<file path="config.mk">
export PLATFORM = asap7
export DESIGN_NAME = keypad_scanner
export DESIGN_NICKNAME = d
export VERILOG_FILES = /design/src/rtl/keypad_pkg.sv /design/src/rtl/keypad_scanner_sync_2ff.sv /design/src/rtl/keypad_scanner.sv
export SDC_FILE = /design/constraint.sdc
export NUM_CORES = 1
export LEC_CHECK = 0
export BUFFER_PORTS_ARGS = -buffer_cell BUFx4_ASAP7_75t_R
export CAP_MARGIN = 40
export CORE_UTILIZATION = 47
export CORNER = BC
export DETAILED_ROUTE_END_ITERATION = 16
export PLACE_DENSITY = 0.67
export SLEW_MARGIN = 40
export SYNTH_ARGS = -nofsm -noshare
export SYNTH_HDL_FRONTEND = slang
export SYNTH_HIERARCHICAL = 1
export SYNTH_MINIMUM_KEEP_SIZE = 0
export SYNTH_SLANG_ARGS = --single-unit
</file>
<file path="constraint.sdc">
# times in ps, capacitances in fF
create_clock -name i_clk -period 420 [get_ports i_clk]
set_input_delay 21 -clock i_clk [delete_from_list [all_inputs] [get_ports i_clk]]
set_output_delay 21 -clock i_clk [all_outputs]
set_load 5 [all_outputs]
</file>
<file path="src/rtl/keypad_pkg.sv">
// Shared types and constants for the matrix keypad scanner.
// State encoding, 4x4 hex code table and key-code width helper.
package keypad_pkg;

   typedef enum logic [1:0] {
      SCAN,
      DEBOUNCE,
      HELD,
      RELEASE
   } state_t;

   localparam logic [3:0] HEX_TABLE [4][4] = '{
      '{4'h1, 4'h2, 4'h3, 4'hA},
      '{4'h4, 4'h5, 4'h6, 4'hB},
      '{4'h7, 4'h8, 4'h9, 4'hC},
      '{4'hE, 4'h0, 4'hF, 4'hD}
   };

   function automatic int key_width(input int rows, input int cols);
      int w;
      w = $clog2(rows * cols);
      return (w < 4) ? 4 : w;
   endfunction

   function automatic logic [3:0] hex_code(input int row, input int col);
      logic [1:0] r;
      logic [1:0] c;
      r = row[1:0];
      c = col[1:0];
      return HEX_TABLE[r][c];
   endfunction

endpackage

</file>
<file path="src/rtl/keypad_scanner_sync_2ff.sv">
// Two-flop synchroniser for asynchronous level inputs.
// Resets to all-zero so no stale input survives reset.
module sync_2ff #(
   parameter int WIDTH = 1
) (
   input  logic             i_clk,
   input  logic             i_rst_n,
   input  logic [WIDTH-1:0] i_d,
   output logic [WIDTH-1:0] o_q
);

   logic [WIDTH-1:0] r_meta;
   logic [WIDTH-1:0] r_sync;

   always_ff @(posedge i_clk or negedge i_rst_n) begin
      if (!i_rst_n) begin
         r_meta <= '0;
         r_sync <= '0;
      end else begin
         r_meta <= i_d;
         r_sync <= r_meta;
      end
   end

   assign o_q = r_sync;

endmodule

</file>
<file path="src/rtl/keypad_scanner.sv">
// Matrix keypad scanner: row drive, column debounce and one
// registered key event per accepted press on a valid/ready port.
module keypad_scanner
   import keypad_pkg::*;
#(
   parameter int ROWS            = 4,
   parameter int COLS            = 4,
   parameter int SCAN_CYCLES     = 4,
   parameter int DEBOUNCE_CYCLES = 8,
   parameter int HEX_MAP         = 1
) (
   input  logic                                i_clk,
   input  logic                                i_rst_n,
   input  logic [COLS-1:0]                     i_cols,
   output logic [ROWS-1:0]                     o_rows,
   output logic                                o_key_valid,
   output logic [key_width(ROWS, COLS)-1:0]    o_key_code,
   input  logic                                i_key_ready,
   output logic                                o_key_held,
   output logic                                o_overflow
);

   localparam int KW = key_width(ROWS, COLS);
   localparam int RW = (ROWS > 1) ? $clog2(ROWS) : 1;
   localparam int CW = (COLS > 1) ? $clog2(COLS) : 1;
   localparam int SW = $clog2(SCAN_CYCLES);
   localparam int DW = $clog2(DEBOUNCE_CYCLES + 1);

   localparam logic [RW-1:0]   ROW_LAST  = RW'(ROWS - 1);
   localparam logic [SW-1:0]   SLOT_LAST = SW'(SCAN_CYCLES - 1);
   localparam logic [DW-1:0]   DB_DONE   = DW'(DEBOUNCE_CYCLES);
   localparam logic [ROWS-1:0] ROW0      = ROWS'(1);
   localparam logic [COLS-1:0] COL0      = COLS'(1);

   state_t          r_state;
   state_t          w_state;
   logic [RW-1:0]   r_row;
   logic [RW-1:0]   w_row;
   logic [CW-1:0]   r_col;
   logic [CW-1:0]   w_col;
   logic [SW-1:0]   r_slot;
   logic [SW-1:0]   w_slot;
   logic [DW-1:0]   r_db;
   logic [DW-1:0]   w_db;
   logic [DW-1:0]   r_rel;
   logic [DW-1:0]   w_rel;
   logic [ROWS-1:0] r_rows;
   logic            r_valid;
   logic            w_valid;
   logic [KW-1:0]   r_code;
   logic [KW-1:0]   w_code_nxt;
   logic            r_ovf;
   logic            w_ovf;

   logic [COLS-1:0] w_cs;
   logic [COLS-1:0] w_col_oh;
   logic [CW-1:0]   w_hit_col;
   logic            w_one_hot;
   logic [RW-1:0]   w_row_adv;
   logic            w_accept;
   logic [KW-1:0]   w_code;

   generate
      if (HEX_MAP != 0) begin : g_hex
         if (ROWS != 4 || COLS != 4) begin : g_bad
            $error("HEX_MAP=1 requires a 4x4 keypad");
         end
         assign w_code = KW'(hex_code(int'(r_row), int'(r_col)));
      end else begin : g_raw
         assign w_code = KW'(r_row) * KW'(COLS) + KW'(r_col);
      end
   endgenerate

   sync_2ff #(
      .WIDTH (COLS)
   ) u_sync (
      .i_clk   (i_clk),
      .i_rst_n (i_rst_n),
      .i_d     (i_cols),
      .o_q     (w_cs)
   );

   // Exactly-one-column test; the index is only used when it holds
   assign w_one_hot = (w_cs != '0) && ((w_cs & (w_cs - COL0)) == '0);
   assign w_col_oh  = COL0 << r_col;
   assign w_row_adv = (r_row == ROW_LAST) ? '0 : r_row + RW'(1);

   always_comb begin
      w_hit_col = '0;
      for (int i = 0; i < COLS; i++) begin
         if (w_cs[i]) w_hit_col = CW'(i);
      end
   end

   always_comb begin
      w_state  = r_state;
      w_row    = r_row;
      w_col    = r_col;
      w_slot   = r_slot;
      w_db     = r_db;
      w_rel    = r_rel;
      w_accept = 1'b0;
      unique case (r_state)
         SCAN: begin
            if (r_slot == SLOT_LAST) begin
               w_slot = '0;
               if (w_one_hot) begin
                  w_col   = w_hit_col;
                  w_db    = '0;
                  w_state = DEBOUNCE;
               end else begin
                  w_row = w_row_adv;
               end
            end else begin
               w_slot = r_slot + SW'(1);
            end
         end
         DEBOUNCE: begin
            if (r_db == DB_DONE) begin
               w_accept = 1'b1;
               w_rel    = '0;
               w_state  = HELD;
            end else if (w_cs == w_col_oh) begin
               w_db = r_db + DW'(1);
            end else begin
               w_slot  = '0;
               w_state = SCAN;
            end
         end
         HELD: begin
            if (r_rel == DB_DONE) begin
               w_state = RELEASE;
            end else if (!w_cs[r_col]) begin
               w_rel = r_rel + DW'(1);
            end else begin
               w_rel = '0;
            end
         end
         RELEASE: begin
            w_row   = w_row_adv;
            w_slot  = '0;
            w_state = SCAN;
         end
         default: w_state = SCAN;
      endcase
   end

   // A handshake in the accept clock frees the slot for the new event
   always_comb begin
      w_valid    = r_valid;
      w_code_nxt = r_code;
      w_ovf      = 1'b0;
      if (w_accept) begin
         if (!r_valid || i_key_ready) begin
            w_valid    = 1'b1;
            w_code_nxt = w_code;
         end else begin
            w_ovf = 1'b1;
         end
      end else if (r_valid && i_key_ready) begin
         w_valid = 1'b0;
      end
   end

   always_ff @(posedge i_clk or negedge i_rst_n) begin
      if (!i_rst_n) begin
         r_state <= SCAN;
         r_row   <= '0;
         r_col   <= '0;
         r_slot  <= '0;
         r_db    <= '0;
         r_rel   <= '0;
         r_rows  <= ROW0;
         r_valid <= 1'b0;
         r_code  <= '0;
         r_ovf   <= 1'b0;
      end else begin
         r_state <= w_state;
         r_row   <= w_row;
         r_col   <= w_col;
         r_slot  <= w_slot;
         r_db    <= w_db;
         r_rel   <= w_rel;
         r_rows  <= ROW0 << w_row;
         r_valid <= w_valid;
         r_code  <= w_code_nxt;
         r_ovf   <= w_ovf;
      end
   end

   assign o_rows      = r_rows;
   assign o_key_valid = r_valid;
   assign o_key_code  = r_code;
   assign o_key_held  = (r_state == HELD);
   assign o_overflow  = r_ovf;

endmodule

</file>
==> qor.txt <==
STATUS
-------------------------------------------------------------------------------
Result of the run                                                  finished, final reports clean

ROUTING
-------------------------------------------------------------------------------
Number of DRC markers after the initial detailed-route iteration             57
Wirelength, routed                                                       391 µm
Number of remaining DRC errors                                                0
Per-cell via count in the routed design                                    5.60
Detailed-routing iteration count for the pre-antenna-repair pass              3
Routed wirelength normalized by instance count                          1.28 µm
Post-detailed-route count of antenna-violating nets                           0
Vias post-DR                                                               1708

CLOCKING
-------------------------------------------------------------------------------
CTS tree                                                                  built
CTS Hold Buffers Added                                                       10
Num Clock Sinks                                                              34
Clk pin slew, worst setup/hold paths                                      24 ps
Htree depth                                                                   2
Post-CTS setup-driven buffer insertion count                                  0
Maximum number of buffers from clock root to sink                             2
Cts repair resizes                                                            0
Clock insertion delay at the later pin of the skew report                 37 ps
Buffer type at the clock tree root                                        BUFx2
Inserted Clock Buffers                                                        5

TIMING
-------------------------------------------------------------------------------
Number of failing setup endpoints in the final timing report                  0
Post-Route Hold Slack                                                   2.36 ps
Count of final max-slew check failures                                        0
Setup skew after layout                                                 3.53 ps
Top achievable clock speed                                             4.51 GHz
Final worst-path cycle share                                              0.527
Unrepaired setup endpoints after global routing                              no
Clock period minus worst slack                                           222 ps
Slew at the pin closest to its max-slew limit                           66.0 ps
Final Hold Fails                                                              0
Worst slew margin relative to its limit                                   0.794
Sum of negative setup slack                                                0 ps

FLOORPLAN
-------------------------------------------------------------------------------
Overall die width                                                       9.58 µm
Die Height                                                              9.58 µm
Std cell rows                                                                27
Boundary pin count                                                           18
Starting utilization of the core area                                     0.494
Core Region                                                            54.7 µm²
Die outline area                                                       91.8 µm²

GLOBAL ROUTING
-------------------------------------------------------------------------------
Global-route usage over all layers                                       0.0591
Maximum number of pins on one net before global-route repair                 35
Total congestion overflow after global routing                                0
Via count of the first global-routing pass                                 1570
First-pass GRT wire length                                               685 µm

CRITICAL PATH
-------------------------------------------------------------------------------
Startpoint type of the worst setup path                                register
Worst endpoint required time                                             445 ps
Total buffers and inverters traversed by the critical path                    1
Ordered list of cells on the worst path                            INVx1 > NAND2x1 > OA33x2 > AO21x2 > AND2x2 > AO32x1
Maximum net fanout on the critical path                                      11
Cell with the largest stage delay on the worst path                 DFFASRHQNx1
Cell family with the largest share of critical-path delay            flip-flops
Critical Path Max Stage Delay                                             70 ps
Category of the worst setup path capture point                         register
Type of the worst setup path                                       register to register
Arrival time reported for the critical path endpoint                     247 ps

LOGIC SYNTHESIS
-------------------------------------------------------------------------------
Simple-gate area share of the yosys netlist                               0.180
Sequential fraction of the synthesis area                                 0.477
Adder and majority cell fraction of the synthesized area                      0
Distinct cell type count after synthesis                                     36
YS warnings                                                                  33
Synthesized area                                                       27.0 µm²
Largest family of logic cells by synthesized area                  compound AO/OA/AOI/OAI gates
Fraction of synthesized cell area in xor and xnor cells                  0.0308
Register bit count reported by yosys                                         34
Per-instance average area after synthesis                             0.139 µm²
Ys flop type                                                        DFFASRHQNx1
Synthesized-area fraction occupied by ao, oa, aoi and oai cells           0.202
Number of cells produced by synthesis                                       194
Async SR Flop Fraction                                                     1.00

PLACE
-------------------------------------------------------------------------------
Gpl congestion                                                            0.542
DP Wirelength                                                            283 µm
Placed Instances                                                            287
Number of port buffers                                                       17

LAYOUT
-------------------------------------------------------------------------------
Final Instance Count excl. Fillers                                          305
Proportion of layout cells with a drive suffix above 1                    0.303
# nets final                                                                257
Final Util                                                                0.593
Area growth from synthesis to layout                                      20.0%
Diode count                                                                   0

PWR
-------------------------------------------------------------------------------
Lkg Pwr                                                               0.0159 µW
Pwr dens                                                           12100 mW/mm²
Worst voltage drop across the vdd grid                                  2.77 mV

JOB
-------------------------------------------------------------------------------
Reported max-cap violation count                                              0

MIN PATH
-------------------------------------------------------------------------------
Hold Crit Class                                                    primary input to register

registers in the layout (all words and copies together) (netlist names):
| register | cells |
|---|---|
| o_rows | 4 |
| r_slot | 2 |
| r_col | 2 |
| u_sync/o_q | 4 |
| r_rel | 4 |
| o_key_code | 4 |
| u_sync/r_meta | 4 |
| r_state | 2 |
| o_key_valid | 1 |
| r_row | 2 |
| r_db | 4 |
| o_overflow | 1 |
placed cells by master (no fill, tap or decap):
cell         count
DFFASRHQNx1     34
TIEHIx1         34
INVx1           33
AO21x1          18
BUFx4           17
BUFx2           16
NAND2x1         11
OR3x1            9
OA21x2           8
AND2x2           8
INVx3            8
OAI21x1          6
OA211x2          6
NOR2x1           6
AND3x1           4
OR5x1            3
AND4x1           3
OR2x2            3
AO32x1           3
XNOR2x2          2
AND2x4           2
OR4x1            2
AO221x1          2
XOR2x1           1
AND4x2           1
XNOR2x1          1
AO22x1           1
OA33x2           1
AO21x2           1
OAI22x1          1
AOI21x1          1
XOR2x2           1
AOI221x1         1
AOI211x1         1
BUFx12           1
BUFx8            1
stage by stage:
step / setup slack (ps) / power, µW / area (µm²)
after floorplan: 220 / 293 / 28.4
after global placement: 206 / 309 / 30.9
after detailed placement: 203 / 309 / 30.9
after CTS: 199 / 395 / 32.4
after global routing: 191 / 408 / 32.4
final: 198 / 393 / 32.4
area by class of cell:
type                       count  area, µm²
tie                           34       1.49
multi-input combinational    107       11.1
sequential                    34       12.9
fill                         290       22.3
inverter                      41       2.03
clock buffer                   8      0.846
timing repair buffer          27       2.46
tap                           54       1.57
layer usage:
layer / vias to the layer above / routed length, µm / track usage
M3: 64 / 187 / 0.112
M7: - / 0 / 0
M2: 924 / 161 / 0.134
M5: 0 / 7 / 0.0181
M6: 0 / 0 / 0
M4: 10 / 34 / 0.0269
M1: 710 / - / -
worst min-delay path, cell delays in order:
cell	delay, ps
BUFx2	10
BUFx4	17
OAI21x1	6
logic make-up after synthesis:
| kind of cell | count (synthesis) |
|---|---|
| other | 2 |
| AO/OA/AOI/OAI | 50 |
| XOR/XNOR | 5 |
| AND/OR/NAND/NOR | 52 |
| flip-flops | 34 |
| buffers and inverters | 51 |
Yosys cell counts (3+ instances only):
master       instances  area (µm²)
OR2x2                3       0.262
OA21x2               8       0.816
AND4x1               3       0.306
AND3x1               4       0.350
OA211x2              6       0.700
AO32x1               3       0.350
NOR2x1               6       0.525
OR5x1                3       0.350
INVx3                8       0.583
OR3x1                9       0.787
OAI21x1              6       0.700
NAND2x1             11       0.962
AO21x1              18        1.57
AND2x2               8       0.700
INVx1               33        1.44
DFFASRHQNx1         34        12.9
BUFx2                6       0.437
power breakdown:
group / internal [µW] / leakage, µW / switching, µW / total [µW]
clock: 45.7 / 0.000641 / 39.5 / 85.2
sequential: 120 / 0.00374 / 35.3 / 156
combinational: 85.2 / 0.0115 / 67.3 / 152
total: 251 / 0.0159 / 142 / 393
path summary, 6_finish.rpt:
| path | startpoint | end | slack, ps | depth (start not counted) |
|---|---|---|---|---|
| worst min-delay path | i_key_ready | o_key_valid | 2 | 3 |
| worst max register to register | r_col[0] | r_db[1] | 198 | 6 |
| worst max-delay path | r_col[0] | r_db[1] | 198 | 6 |
| max in group asynchronous | i_rst_n | o_rows[0] | 382 | 2 |
| worst min register to register | u_sync/r_meta[2] | u_sync/o_q[2] | 34 | 1 |
| min in group asynchronous | i_rst_n | r_rel[3] | 3 | 2 |
Note: power is estimated with default switching activity, not from simulation.
